$ cat src/rtl/pc_seq_pkg.sv
// Shared types and defaults for the MIPS_32 fetch-stage PC sequencer.
// The redirect kinds are numbered in priority order so that a plain
// magnitude compare decides which of two redirects survives.
package pc_seq_pkg;

   typedef enum logic [1:0] {
      BOOT = 2'd0,
      REQ  = 2'd1,
      HOLD = 2'd2
   } seq_state_t;

   typedef enum logic [1:0] {
      RD_NONE = 2'd0,
      RD_BR   = 2'd1,
      RD_JMP  = 2'd2,
      RD_EXC  = 2'd3
   } redir_kind_t;

   localparam int          DEF_SIZE      = 32;
   localparam logic [31:0] DEF_RESET_VEC = 32'h0000_0000;
   localparam logic [31:0] DEF_EXC_VEC   = 32'h0000_0040;

   // An incoming redirect replaces a held one when it is real and at least
   // as urgent; ties go to the newer request.
   function automatic logic redir_wins(input redir_kind_t incoming,
                                       input redir_kind_t held);
      return (incoming != RD_NONE) && (incoming >= held);
   endfunction

endpackage

$ cat src/rtl/pc_sequencer_add_one.sv
// Shared PC incrementer. Wraps modulo 2^SIZE with no carry out, so the
// word after the top of the address space is address zero.
module add_One #(
   parameter int SIZE = 32
) (
   input  logic [SIZE-1:0] pc,
   output logic [SIZE-1:0] pc_plus1
);

   assign pc_plus1 = pc + SIZE'(1);

endmodule

$ cat src/rtl/pc_sequencer.sv
// PC sequencer for the fetch stage: owns the PC, runs the imem req/ack
// handshake, steps the PC through add_One and applies exc/jump/branch
// redirects. A redirect seen while a request is still outstanding is
// parked in the pending register and squashes that fetch when it acks.
module pc_sequencer
   import pc_seq_pkg::*;
#(
   parameter int              SIZE      = DEF_SIZE,
   parameter logic [SIZE-1:0] RESET_VEC = SIZE'(DEF_RESET_VEC),
   parameter logic [SIZE-1:0] EXC_VEC   = SIZE'(DEF_EXC_VEC)
) (
   input  logic            clk,
   input  logic            rst_n,
   input  logic            stall,
   input  logic            exc,
   input  logic            jump,
   input  logic [SIZE-1:0] jump_target,
   input  logic            br_taken,
   input  logic [SIZE-1:0] br_target,
   output logic            imem_req,
   output logic [SIZE-1:0] imem_addr,
   input  logic            imem_ack,
   output logic            instr_valid,
   output logic [SIZE-1:0] pc_out,
   output logic [SIZE-1:0] pc_plus1
);

   seq_state_t      state;
   logic [SIZE-1:0] pc;

   redir_kind_t     pend_kind;
   logic [SIZE-1:0] pend_target;

   redir_kind_t     in_kind;
   logic [SIZE-1:0] in_target;
   redir_kind_t     eff_kind;
   logic [SIZE-1:0] eff_target;

   add_One #(
      .SIZE (SIZE)
   ) u_add_one (
      .pc       (pc),
      .pc_plus1 (pc_plus1)
   );

   // Request and address come straight from registers so memory never
   // sees a combinational path from the redirect or stall inputs.
   assign imem_req  = (state == REQ);
   assign imem_addr = pc;

   // Pick the most urgent redirect requested this cycle.
   always_comb begin
      in_kind   = RD_NONE;
      in_target = '0;
      if (exc) begin
         in_kind   = RD_EXC;
         in_target = EXC_VEC;
      end else if (jump) begin
         in_kind   = RD_JMP;
         in_target = jump_target;
      end else if (br_taken) begin
         in_kind   = RD_BR;
         in_target = br_target;
      end
   end

   // Merge this cycle's redirect with the parked one; a lower-priority
   // request never displaces a higher one already waiting.
   always_comb begin
      eff_kind   = pend_kind;
      eff_target = pend_target;
      if (redir_wins(in_kind, pend_kind)) begin
         eff_kind   = in_kind;
         eff_target = in_target;
      end
   end

   // Sequencer FSM: PC, pending redirect and the registered fetch outputs.
   always_ff @(posedge clk or negedge rst_n) begin
      if (!rst_n) begin
         state       <= BOOT;
         pc          <= RESET_VEC;
         pc_out      <= '0;
         instr_valid <= 1'b0;
         pend_kind   <= RD_NONE;
         pend_target <= '0;
      end else begin
         instr_valid <= 1'b0;
         case (state)
            BOOT: begin
               if (eff_kind != RD_NONE) begin
                  pc <= eff_target;
               end
               pend_kind   <= RD_NONE;
               pend_target <= '0;
               state       <= stall ? HOLD : REQ;
            end
            REQ: begin
               if (imem_ack) begin
                  if (eff_kind != RD_NONE) begin
                     pc <= eff_target;
                  end else begin
                     pc          <= pc_plus1;
                     pc_out      <= pc;
                     instr_valid <= 1'b1;
                  end
                  pend_kind   <= RD_NONE;
                  pend_target <= '0;
                  state       <= stall ? HOLD : REQ;
               end else begin
                  pend_kind   <= eff_kind;
                  pend_target <= eff_target;
               end
            end
            HOLD: begin
               if (eff_kind != RD_NONE) begin
                  pc <= eff_target;
               end
               pend_kind   <= RD_NONE;
               pend_target <= '0;
               if (!stall) begin
                  state <= REQ;
               end
            end
            default: begin
               state <= BOOT;
            end
         endcase
      end
   end

endmodule
$ cat config.mk
export PLATFORM = ihp-sg13g2
export DESIGN_NAME = pc_sequencer
export DESIGN_NICKNAME = d
export VERILOG_FILES = /design/src/rtl/pc_seq_pkg.sv /design/src/rtl/pc_sequencer_add_one.sv /design/src/rtl/pc_sequencer.sv
export SDC_FILE = /design/constraint.sdc
export NUM_CORES = 1
export LEC_CHECK = 0
export BUFFER_PORTS_ARGS = -buffer_cell sg13g2_buf_2
export CAP_MARGIN = 40
export CORE_AREA = 24 24 213 169
export CTS_BUF_LIST = sg13g2_buf_8
export DETAILED_ROUTE_END_ITERATION = 12
export DIE_AREA = 0 0 237 193
export GPL_TIMING_DRIVEN = 0
export HOLD_SLACK_MARGIN = 0.12
export PLACE_DENSITY_LB_ADDON = 0.05
export SYNTH_ARGS = -nofsm -noshare
export SYNTH_HDL_FRONTEND = slang
export SYNTH_SLANG_ARGS = --single-unit
export TNS_END_PERCENT = 30
$ cat constraint.sdc
create_clock -name clk -period 1.89 [get_ports clk]
set_input_delay 0.2835 -clock clk [delete_from_list [all_inputs] [get_ports clk]]
set_output_delay 0.2835 -clock clk [all_outputs]
set_load 0.1 [all_outputs]
# ---- Word level (Yosys, flattened, before mapping)
# Index checks and enable logic that the tools add are counted.
dict set report totals {
  reg_bits 101
  inputBits 71
  output_inout_bits 98
  elab_cells 46
}
dict set report classes {
  n_addsub 1
  n_lt_le_gt_ge 1
  n_reduce_logical 9
  bitwise 1
  n_mux 23
  eq_ne 5
}
# op n
set ops {}
lappend ops {{2-to-1 mux 32 bit} 8}
lappend ops {{case mux 32 bit (2 select lines)} 2}
lappend ops {{adder 32 x 1 -> 32 bit, second input constant} 1}
lappend ops {{2-to-1 mux 2 bit} 7}
lappend ops {{case mux 2 bit (3 select lines)} 1}
lappend ops {{AND reduction 3 bit} 2}
lappend ops {{nonzero test 2 bit} 3}
lappend ops {{2-to-1 mux 1 bit} 4}
lappend ops {{!= test 2 x 1 -> 1 bit, second input constant} 2}
lappend ops {{case mux 2 bit (2 select lines)} 1}
lappend ops {{equality test 2 x 1 -> 1 bit, second input constant} 1}
lappend ops {{equality test 2 bit, second input constant} 1}
lappend ops {{>= comparator 2 bit} 1}
lappend ops {{logical NOT 2 bit} 1}
lappend ops {{!= test 2 bit, second input constant} 1}
lappend ops {{AND reduction 2 bit} 1}
lappend ops {{OR reduction 2 bit} 1}
lappend ops {{logical AND 1 bit} 1}
lappend ops {{NOT 1 bit} 1}

# ---- Logic depth before layout (Yosys ltp)
# Gate-level depths: netlist of run 1.
dict set report logic_depth {
  depth_word 10
  ltp_mapped 9
  mapped_depth_nobuf 5
}

# ---- Hierarchy
# Synthesis of run 1 repeated with hierarchy kept, for this count alone.
dict set report hier_totals {
  hier_cells 653
  area_unflattened_um2 10948.7
}
# module cells_per_inst n_inst area_per_inst_um2
set modules_own_cells {}
lappend modules_own_cells {pc_sequencer 570 1 9976.1}
lappend modules_own_cells {add_One 83 1 972.5}

# ---- Worst setup path before layout of run 1
# OpenSTA, ideal clock, no wires.
dict set report synth_timing {
  kind {reg-to-output}
  startpoint {register pc[2], in the netlist imem_addr[2]}
  endpoint {output port pc_plus1[30]}
  required_ps 1607
  stages_incl_launch_ff 8
  setup_slack_ps -437
  t_arrival_ps 2044
  path_buffers 3
  cell_sequence {dfrbpq_1 buf_8 nand4_1 buf_2 or4_1 buf_2 nor4_1 xor2_1}
}
dict set report synth_via {
  elab_chain_len 1
}
# element line_no
set synth_lines {}
lappend synth_lines {{start: declaration} pc_sequencer.sv:29} ;# logic [SIZE-1:0] pc;
lappend synth_lines {{start signal: assignment} pc_sequencer.sv:92} ;# pc <= eff_target;
lappend synth_lines {{start signal: assignment} pc_sequencer.sv:101} ;# pc <= eff_target;
lappend synth_lines {{start signal: assignment} pc_sequencer.sv:103} ;# pc <= pc_plus1;
lappend synth_lines {{adder 32 x 1 -> 32 bit} pc_sequencer_add_one.sv:10} ;# assign pc_plus1 = pc + SIZE'(1);
lappend synth_lines {{end: declaration} pc_sequencer.sv:25} ;# output logic [SIZE-1:0] pc_plus1
# Every way passes these cells.

# ---- Worst setup path in the final report of run 1
dict set report layout_timing {
  startpoint {register pc[0], in the netlist imem_addr[0]}
  endpoint {output port pc_plus1[22]}
}
# Same word-level chain as after synthesis.

==> run_results.csv, run 1 <==
group,metric,value,unit
sta,final_max_slew_viol_count,0,
grt,overflow,0,
floorplan,tapCellCount,0,
run_status,outcome,"complete, but fails checks",
floorplan,start_util,0.400,
sta,tns,0,ns
sta,min_period,1.84,ns
synth,synthesis.nets,743,
grt,track_usage,0.0960,
synth,syn_area_per_cell,15.7,um^2
detailed_routing,totalWireLength,34.2,mm
detailed_routing,via_count,6094,
sta,hold_violations,0,
cts,cts_root_buf,"buf_8",
synth,seq_area_frac_synth,0.469,
cts,numCtsBuffers,17,
floorplan,io_pins,169,
cts,cts_tree,"built",
cts,cts_sinks,101,
cells_and_area,drive_gt1_frac,0.269,
grt,grtUsagemetal4,0.00241,
grt,grt_antenna_before_repair,0,
grt,grt_util_metal3,0.169,
detailed_routing,ant_nets,0,
synth,synth_cell_type_count,31,
placed_design,io_buffer_count,166,
hold_path,hold_path_class,"in2reg",
floorplan,core_region_area,26400,um^2
sta,period_share,0.973,
detailed_routing,post_drt_wl_per_cell,35.0,um
grt,metal2_usage,0.217,
detailed_routing,drtPass1Iterations,5,
cells_and_area,area_growth,29.6,%
placed_design,hpwl,27.7,mm
sta,slew_headroom,0.877,
power,ir_worst_vdd,7.67,mV
floorplan,die_h,193,um
cts,clk_latency,0.24,ns
critical_path,timing.rr.start,"imem_addr[0]$_DFFE_PN0P_",
cts,cts_hold_buf,0,
synth,syn-cell-area,10600,um^2
power,power_density,591,nW/um^2
synth,synth_top_cell_area_share,0.469,
grt,grt_pass1_vias,6185,
synth,postSynthCellCount,672,
critical_path,critPathCaptureType,"output port",
grt,grt_max_degree,17,
hold_path,hold_path.startpoint,"stall",
critical_path,critPathRequiredTime,1.61,ns
grt,grt_pass1_wl,48.3,mm
critical_path,path_class,"reg2out",
critical_path,arrival,1.56,ns
synth,yosysWarnings,1,
cells_and_area,layout.nets,1034,
detailed_routing,drc,0,
floorplan,rows,37,
floorplan,die_w,237,um
sta,worstMarginPinSlew,0.309,ns
sta,drv_fanout,1,
cts,htreeDepth,4,
run_status,violations,"fanout limit",
detailed_routing,drtIter0Drc,345,
sta,rsz0062_at_grt,"yes",
job,cap_viol_max_count,0,
floorplan,dieArea,45700,um^2
power,finalPower,8.08,mW
cells_and_area,num_antenna_cells,0,
cts,path_clk_slew,0.04,ns
synth,synth_top_area_cell,"dfrbpq_1",
critical_path,startpoint,"imem_addr[0]$_DFFE_PN0P_",
sta,max_clock_freq,544,MHz
critical_path,cp_max_fo,7,
grt,grt-busiest-layer,"Metal2",
critical_path,worstSetupStartpointType,"flop",
sta,finClkSkew,0.00536,ns
synth,synth_area_leaders,"dfrbpq_1 (47%), o21ai_1 (7.8%), nand2_1 (5.1%), a22oi_1 (4.3%), xnor2_1 (4.0%)",
synth,ys_ff_latch,101,
detailed_routing,drt-vias-per-instance,6.24,
placed_design,globalplace.congestion,0.533,
power,leakagePower,870,nW
cts,clockBufferDepth,2,
sta,final-setup-viol-count,0,
[worst max-delay path, stage by stage (launching register included)]
cell and delay, ns:
dfrbpq_2 0.21, nand4_1 0.13, buf_4 0.13, nor4_2 0.21
buf_2 0.14, nand4_1 0.14, xnor2_1 0.19, buf_8 0.16
[state kept, by name (all words and copies together) (netlist names)]
name	cells
pend_kind	2
instr_valid	1
pend_target	32
state	2
pc_out	32
imem_addr	32
[layout make-up]
class,instances,area [um^2]
Clock inverter,15,81.6
Inverter,42,230
Fill cell,1551,12700
Sequential cell,101,5000
Clock buffer,17,401
Timing Repair Buffer,283,2590
Multi-Input combinational cell,462,4900
Buffer,56,483
[routing by layer]
metal | part of all wire | vias to the layer above | routed length, um
Metal3 | 0.49 | 166 | 16600
Metal1 | - | 3055 | -
Metal2 | 0.48 | 2869 | 16400
Metal5 | 0.00085 | - | 29
Metal4 | 0.033 | 4 | 1140
[report_power, final]
group	switching [mW]	total, mW	internal, mW
sequential	0.200	3.63	3.43
clock	0.588	1.27	0.681
combinational	2.47	3.18	0.705
[logic make-up after synthesis]
logic type | after synthesis | synth area share
buffers and inverters | 109 | 0.0766
and+or+nand+nor | 232 | 0.201
xor gates and xnor gates | 31 | 0.0426
muxes | 15 | 0.0258
DFF | 101 | 0.469
AOI/OAI and AO/OA | 184 | 0.185
[layout by cell type (no fill, tap or decap), types with 3 or more instances in the layout]
cell        n
nor3_1     19
dfrbpq_1   75
buf_1     136
nor4_1      8
nor3_2      4
and3_1      6
or4_1      10
nor4_2      8
nand2_1    74
mux2_1     15
inv_1      56
a21oi_1     5
a22oi_1    42
nand3_1     6
buf_8      31
a221oi_1   23
o21ai_1    91
and2_1     13
buf_2     181
nand2b_1    8
nor2_1     39
xnor2_1    29
and4_1      7
dfrbpq_2   26
nand4_1    13
or2_1       4
nor2b_1     3
buf_4       8
nand3b_1    4
a21o_1     23
[worst paths after layout]
kind / to / slack [ns] / depth (start not counted)
worst max-delay path: pc_plus1[22] / 0.05 / 7
worst min-delay path: state[0]$_DFFE_PN0P_ / 0.19 / 2
worst max register to register: imem_addr[17]$_DFFE_PN0P_ / 0.07 / 15
worst min register to register: pend_target[1]$_DFFE_PN0P_ / 0.28 / 2
max in group asynchronous: imem_addr[16]$_DFFE_PN0P_ / 0.79 / 5
min in group asynchronous: pend_target[11]$_DFFE_PN0P_ / 0.63 / 3
[synthesized netlist by cell type]
library cell and instances:
nand2_1 74, a22oi_1 42, or3_1 2, nor4_1 15, nand3b_1 4, xnor2_1 29
and3_1 6, and2_1 14, nor2_2 1, and4_1 9, inv_1 42, buf_8 3
xor2_1 2, nor2b_1 3, nand2b_1 8, a221oi_1 23, nor2_1 39, mux2_1 15
nor3_2 2, buf_1 39, nor3_1 21, nor4_2 1, nand3_1 6, o21ai_1 91
nand4_1 13, or2_1 4, a21o_1 23, dfrbpq_1 101, buf_2 25, or4_1 10
a21oi_1 5
[metrics by stage]
| stage | worst slack (ns) | hold slack, ns | instances | cell area [um^2] | utilization |
|---|---|---|---|---|---|
| 6_report | 0.0513 | 0.192 | 976 | 13700 | 0.519 |
| 2_1_floorplan | -0.242 | 0.262 | 672 | 10600 | - |
| 5_1_grt | -0.0804 | 0.176 | 976 | 13700 | 0.519 |
| 3_5_place_dp | -0.201 | 0.276 | 899 | 12600 | 0.477 |
| 4_1_cts | -0.0105 | 0.175 | 939 | 13400 | 0.506 |
| 3_3_place_gp | -0.125 | 0.272 | 838 | 12100 | 0.460 |
[what timing repair did]
item	4_1_cts	5_1_grt
setup endpoints to repair	19	55
setup buffers	11	45
gates resized for setup	33	21
pin swaps	15	23
No activity file was read; power rests on OpenSTA's default activity.
==> run 2: changes to the inputs <==
--- a/config.mk
+++ b/config.mk
@@ -5,13 +5,14 @@
 export SDC_FILE = /design/constraint.sdc
 export NUM_CORES = 1
 export LEC_CHECK = 0
-export BUFFER_PORTS_ARGS = -buffer_cell sg13g2_buf_2
+export ABC_AREA = 1
 export CAP_MARGIN = 40
-export CORE_AREA = 24 24 213 169
+export CORE_AREA = 24 24 203 162
 export CTS_BUF_LIST = sg13g2_buf_8
 export DETAILED_ROUTE_END_ITERATION = 12
-export DIE_AREA = 0 0 237 193
-export GPL_TIMING_DRIVEN = 0
+export DIE_AREA = 0 0 227 186
+export DONT_BUFFER_PORTS = 1
+export GPL_TIMING_DRIVEN = 1
 export HOLD_SLACK_MARGIN = 0.12
 export PLACE_DENSITY_LB_ADDON = 0.05
 export SYNTH_ARGS = -nofsm -noshare
==> run 2 against run 1 <==
Compared with the run above: the flow finishes with violations (fanout limit, setup timing); clock-buffer cell count unchanged; clock power about the same; register-to-register slack lost 0.51 ns; critical path type unchanged; sequential power rose by 23%; clock skew grew 0.0018 ns; synthesized cell count down 7.9%; critical endpoint is now pc_plus1[6]; maximum frequency shrank 33%; sequential share of layout area rose by 5.7 points; combinational power shrank 38%; design area down 14%; critical path depth is 18 higher.
==> run_results.csv, run 2 <==
group,metric,value,unit
synth,synth.most_common_cell,"dfrbpq_1",
synth,synth_xor_area_frac,0.0291,
floorplan,die_h,186,um
hold_path,holdPathEnd,"state[1]$_DFFE_PN0P_",
power,power_density,655,nW/um^2
sta,drv_fanout,1,
grt,grt_max_degree,102,
power,p_int,4.62,mW
sta,final_max_slew_viol_count,0,
sta,finClkSkew,0.00716,ns
placed_design,io_buffer_count,0,
sta,fin_hold_ws,0.144,ns
detailed_routing,wl_metal3,10.7,mm
cts,cts_root_buf,"buf_8",
cells_and_area,fill_cells,1415,
critical_path,cp_max_fo,3,
floorplan,dieArea,42200,um^2
synth,syn_area_per_cell,15.3,um^2
cts,numCtsBuffers,17,
synth,synth_top_cell_area_share,0.522,
synth,seq_area_frac_synth,0.522,
synth,synthesis.nets,690,
synth,synth_top_area_cell,"dfrbpq_1",
grt,grt_antenna_before_repair,0,
detailed_routing,top_layer,"Metal4",
hold_path,min_path_cells,1,
detailed_routing,drt-vias-per-instance,6.27,
run_status,outcome,"complete, but fails checks",
cts,clk_latency,0.24,ns
cells_and_area,area_growth,23.8,%
hold_path,hold_path.startpoint,"stall",
critical_path,worstSetupStartpointType,"flop",
cts,path_clk_slew,0.03,ns
power,switching_share,0.399,
power,clockPowerShare,0.163,
synth,syn-cell-area,9490,um^2
synth,synth_compound_area_frac,0.220,
floorplan,start_util,0.402,
synth,yosysWarnings,1,
grt,grt_pass1_vias,5166,
placed_design,hpwl,20.5,mm
cts,cts_sinks,101,
synth,postSynthCellCount,619,
run_status,violations,"fanout limit, setup timing",
synth,ys_ff_latch,101,
floorplan,rows,35,
critical_path,timing.rr.start,"imem_addr[1]$_DFFE_PN0P_",
sta,period_share,1.45,
sta,rsz0062_at_grt,"yes",
synth,synthTopCellsByCount,"dfrbpq_1 (101), a21oi_1 (94), o21ai_1 (85)",
critical_path,critPathRequiredTime,1.61,ns
synth,synth_comb_area_leader,"compound AO/OA/AOI/OAI gates",
detailed_routing,wl_metal4,597,um
placed_design,globalplace.congestion,0.555,
sta,tns,-17.03,ns
cts,htreeDepth,4,
cts,clockBufferDepth,2,
synth,synth_cell_type_count,26,
critical_path,r2r_end,"imem_addr[30]$_DFFE_PN0P_",
floorplan,tapCellCount,0,
cells_and_area,mostFrequentLayoutCell,"buf_1",
power,ir_worst_vdd,6.41,mV
power,p_sw,3.07,mW
grt,overflow,0,
sta,min_period,2.74,ns
detailed_routing,wl_metal2,14.5,mm
power,sequentialPowerShare,0.582,
critical_path,rr_worst_depth,20,
sta,max_clock_freq,365,MHz
sta,final-setup-viol-count,40,
critical_path,path_class,"reg2out",
cells_and_area,drive_gt1_frac,0.125,
grt,grt_pass1_wl,38.2,mm
synth,synth-simple-area-share,0.157,
job,cap_viol_max_count,0,
detailed_routing,ant_nets,0,
critical_path,arrival,2.46,ns
detailed_routing,post_drt_wl_per_cell,32.1,um
sta,slew_headroom,0.788,
detailed_routing,drc,0,
detailed_routing,via_count,5056,
detailed_routing,drtPass1Iterations,4,
hold_path,hold_path_class,"in2reg",
power,power_frac_comb,0.255,
power,leakagePower,803,nW
cells_and_area,layout_common_cells,"buf_1 (148), dfrbpq_1 (97), a21oi_1 (91)",
sta,worstMarginPinSlew,0.532,ns
cts,cts_tree,"built",
grt,track_usage,0.0807,
critical_path,rrSetupSlack,-0.44,ns
sta,hold_violations,0,
detailed_routing,totalWireLength,25.9,mm
floorplan,io_pins,169,
detailed_routing,drtIter0Drc,257,
synth,synth_area_leaders,"dfrbpq_1 (52%), a21oi_1 (9.0%), o21ai_1 (8.1%), nand2_1 (5.5%), a22oi_1 (4.7%)",
critical_path,critPathCaptureType,"output port",
cells_and_area,final_util,0.497,
floorplan,core_region_area,23600,um^2
cells_and_area,layout.nets,864,
floorplan,die_w,227,um
cells_and_area,num_antenna_cells,0,
synth,synth_mux_area_frac,0.00593,
sta,setup_slack,-0.850,ns
synth,ys.flop_type,"dfrbpq_1",
run 2: cell count changes after synthesis, moves of 12 or more:
| cell | delta |
|---|---|
| mux2_1 | -13 |
| a21oi_1 | +89 |
| a221oi_1 | -22 |
| and2_1 | -13 |
| buf_2 | -25 |
| nor4_1 | -12 |
| a21o_1 | -23 |
run 2: power groups by stage:
stage	registers, mW	logic [mW]	clock network (mW)
2_1_floorplan	4.87	0.936	0
3_3_place_gp	4.52	1.93	0
3_5_place_dp	4.52	1.94	0
4_1_cts	4.49	1.95	1.29
5_1_grt	4.52	2.09	1.36
6_report	4.47	1.96	1.26
run 2: worst max-delay path by stage:
stage / startpoint / end / cells past startpoint
after global placement: imem_addr[1]$_DFFE_PN0P_ / pc_plus1[30] / 17
after detailed placement: imem_addr[1]$_DFFE_PN0P_ / pc_plus1[30] / 17
after global routing: imem_addr[1]$_DFFE_PN0P_ / pc_plus1[6] / 25
after floorplan: imem_addr[1]$_DFFE_PN0P_ / imem_addr[24]$_DFFE_PN0P_ / 14
after CTS: imem_addr[1]$_DFFE_PN0P_ / pc_plus1[30] / 17
final: imem_addr[1]$_DFFE_PN0P_ / pc_plus1[6] / 25
run 2: layer usage:
metal / vias to the layer above / track usage
Metal2: 2410 / 0.209
Metal3: 76 / 0.123
Metal4: 0 / 0.00169
Metal1: 2570 / -
Metal5: - / 0
run 2: cells by family after synthesis:
group                  Yosys count
flip-flops                     101
AND/OR/NAND/NOR                177
buffers and inverters           98
AO/OA/AOI/OAI                  221
XOR/XNOR                        19
multiplexers                     3
run 2: what timing repair did:
action                     in CTS  in global routing
hold buffers                    1                  0
gates resized for setup         7                 19
setup buffers                  15                 27
pin swaps                       5                  6
setup endpoints to repair      33                 39
hold endpoints to repair        1                  0
run 2: worst max-delay path: stages (launching register included):
cell and delay, ns:
dfrbpq_2 0.19, nand2_2 0.06, nor3_2 0.10, buf_1 0.10
buf_1 0.08, buf_1 0.09, buf_1 0.08, buf_1 0.06
buf_1 0.07, buf_1 0.06, buf_1 0.07, buf_1 0.07
buf_1 0.07, buf_1 0.07, buf_1 0.07, buf_1 0.06
buf_1 0.06, buf_1 0.07, buf_1 0.06, buf_1 0.07
buf_1 0.07, buf_2 0.08, and2_2 0.11, a21oi_1 0.08
nor2b_2 0.10, buf_2 0.24
run 2: metrics by stage:
step,area [um^2],worst slack [ns],std cells,power (mW)
finish,11700,-0.850,806,7.69
global route,11700,-1.07,806,7.97
CTS,11600,-0.740,791,7.73
detailed placement,10900,-0.534,743,6.46
global placement,10900,-0.368,743,6.45
floorplan,9540,-1.11,619,5.81
run 2: layout make-up:
class,instances,area (um^2),share of cell area
repair buffers,197,1980,0.169
inverters,56,327,0.0278
multi-input cells,420,4000,0.340
clock inverters,15,81.6,0.00695
flip-flops and latches,101,4960,0.422
clock buffers,17,401,0.0341
==> run 3: changes to the inputs <==
--- a/config.mk
+++ b/config.mk
@@ -13,7 +13,6 @@
 export DIE_AREA = 0 0 227 186
 export DONT_BUFFER_PORTS = 1
 export GPL_TIMING_DRIVEN = 1
-export HOLD_SLACK_MARGIN = 0.12
 export PLACE_DENSITY_LB_ADDON = 0.05
 export SYNTH_ARGS = -nofsm -noshare
 export SYNTH_HDL_FRONTEND = slang
==> constraint.sdc (replaced) <==
create_clock -name clk -period 1.89 [get_ports clk]
set_input_delay 0.189 -clock clk [delete_from_list [all_inputs] [get_ports clk]]
set_output_delay 0.189 -clock clk [all_outputs]
set_load 0.1 [all_outputs]
==> run 3 against run 2 <==
Compared with the run above: the run still ends with fanout limit, setup timing unresolved; hold slack got worse by 0.10 ns; utilization fell by 1.1 points; setup slack improved by 0.19 ns; critical endpoint is now pc_plus1[30]; non-clock buffer count fell by 16; highest routed layer unchanged; design area fell by 2.2%.
==> run_results.csv, run 3 (synthesis results as in run 2) <==
group,metric,value,unit
floorplan,tapCellCount,0,
detailed_routing,drt-vias-per-instance,6.28,
floorplan,rows,35,
cts,clockBufferDepth,2,
sta,rsz0062_at_grt,"yes",
grt,track_usage,0.0794,
placed_design,io_buffer_count,0,
sta,period_share,1.35,
detailed_routing,post_drt_wl_per_cell,32.0,um
grt,grt_pass1_vias,5128,
cts,clk_latency,0.24,ns
critical_path,worstSetupStartpointType,"flop",
floorplan,core_region_area,23600,um^2
cells_and_area,final_area,11500,um^2
power,switching_share,0.400,
placed_design,dp_slack,-0.393,ns
placed_design,place_area,10700,um^2
detailed_routing,drtPass1Iterations,5,
sta,fin_hold_ws,0.0407,ns
cts,path_clk_slew,0.04,ns
power,power_density,664,nW/um^2
cts,numCtsBuffers,17,
cts,cts_sinks,101,
cells_and_area,num_antenna_cells,0,
sta,final_max_slew_viol_count,0,
detailed_routing,drc,0,
cts,cts_tree,"built",
floorplan,dieArea,42200,um^2
cts,cts_root_buf,"buf_8",
grt,grt_pass1_wl,37.7,mm
power,power_frac_comb,0.249,
sta,finClkSkew,0.0168,ns
cts,cts_hold_buf,0,
power,p_sw,3.05,mW
sta,final-setup-viol-count,36,
power,ir_worst_vdd,6.48,mV
cells_and_area,area_growth,21.1,%
job,cap_viol_max_count,0,
power,p_int,4.58,mW
cells_and_area,layout_common_cells,"buf_1 (140), dfrbpq_1 (97), a21oi_1 (93)",
hold_path,hold_path_class,"in2reg",
critical_path,critPathCaptureType,"output port",
critical_path,path_class,"reg2out",
sta,min_period,2.55,ns
floorplan,die_h,186,um
placed_design,hpwl,20.3,mm
critical_path,cp_max_fo,3,
sta,max_clock_freq,392,MHz
placed_design,globalplace.congestion,0.554,
cts,htreeDepth,4,
grt,grt_antenna_before_repair,0,
detailed_routing,top_layer,"Metal4",
critical_path,critPathRequiredTime,1.70,ns
detailed_routing,ant_nets,0,
detailed_routing,wl_metal3,10.5,mm
power,sequentialPowerShare,0.588,
detailed_routing,via_count,4958,
power,finalPower,7.63,mW
detailed_routing,wl_metal4,555,um
cells_and_area,fill_cells,1453,
grt,grt_max_degree,102,
sta,worstMarginPinSlew,0.548,ns
sta,slew_headroom,0.781,
sta,drv_fanout,1,
sta,setup_slack,-0.663,ns
floorplan,io_pins,169,
run_status,violations,"fanout limit, setup timing",
floorplan,die_w,227,um
run_status,outcome,"complete, but fails checks",
detailed_routing,wl_metal2,14.2,mm
floorplan,start_util,0.402,
sta,hold_violations,0,
cells_and_area,layout.nets,848,
cells_and_area,drive_gt1_frac,0.111,
grt,overflow,0,
critical_path,arrival,2.36,ns
power,leakagePower,810,nW
detailed_routing,totalWireLength,25.3,mm
detailed_routing,drtIter0Drc,188,
cells_and_area,mostFrequentLayoutCell,"buf_1",
power,clockPowerShare,0.163,
-- run 3: changes by cell type in the layout (fill, tap and decap cells not counted), moves of 2 or more --
cell     before  now
buf_8        42   38
a21oi_2       3    1
a21oi_1      91   93
buf_1       148  140
-- run 3: path summary, 6_finish.rpt --
path / cells after the start / startpoint / end / slack (ns)
max in group asynchronous: 0 / rst_n / imem_addr[8]$_DFFE_PN0P_ / 1.76
worst min-delay path: 1 / stall / state[0]$_DFFE_PN0P_ / 0.04
worst max register to register: 20 / imem_addr[1]$_DFFE_PN0P_ / imem_addr[30]$_DFFE_PN0P_ / -0.48
worst max-delay path: 17 / imem_addr[1]$_DFFE_PN0P_ / pc_plus1[30] / -0.66
min in group asynchronous: 0 / rst_n / pc_out[21]$_DFFE_PN0P_ / 0.06
worst min register to register: 2 / pend_target[28]$_DFFE_PN0P_ / pend_target[28]$_DFFE_PN0P_ / 0.29
-- run 3: layout make-up --
type	count	area, um^2	share of cell area
multi-input combinational	420	3980	0.346
inverter	56	327	0.0284
timing repair buffer	181	1750	0.152
sequential	101	4960	0.431
clock inverter	15	81.6	0.00711
clock buffer	17	401	0.0349
-- run 3: through the flow --
stage / utilization / TNS (ns) / cells
after floorplan: - / -26.93 / 619
after global placement: 0.453 / -4.58 / 736
after detailed placement: 0.453 / -7.19 / 736
final: 0.486 / -13.06 / 790
after global routing: 0.486 / -23.16 / 790
after CTS: 0.483 / -12.17 / 786
-- run 3: power by group through the flow --
stage	combinational, mW	sequential, mW	clock, mW
after global routing	2.02	4.53	1.36
after detailed placement	1.86	4.53	0
final	1.90	4.48	1.25
after CTS	1.89	4.50	1.28
after global placement	1.84	4.53	0
after floorplan	0.936	4.87	0
-- run 3: critical path, stage by stage, from the launching register on --
cell      delay (ns)
dfrbpq_2        0.19
nand2_2         0.06
nor3_2          0.10
nand4_1         0.13
buf_1           0.10
nor3_2          0.09
nand4_1         0.20
nor3_2          0.12
nand4_1         0.17
buf_2           0.12
nor3_2          0.08
nand4_1         0.12
buf_4           0.11
nor3_2          0.10
nand4_1         0.16
nand2_1         0.08
nand2_2         0.10
inv_8           0.08
-- run 3: routing by layer --
metal / up-vias / GRT usage
Metal1: 2546 / -
Metal2: 2330 / 0.205
Metal3: 82 / 0.121
Metal4: 0 / 0.00191
Metal5: - / 0
-- run 3: timing repair --
action,CTS,global route
setup buffers,19,7
pin swaps,6,9
setup endpoints to repair,32,40
gates cloned,0,0
resized for setup,15,7
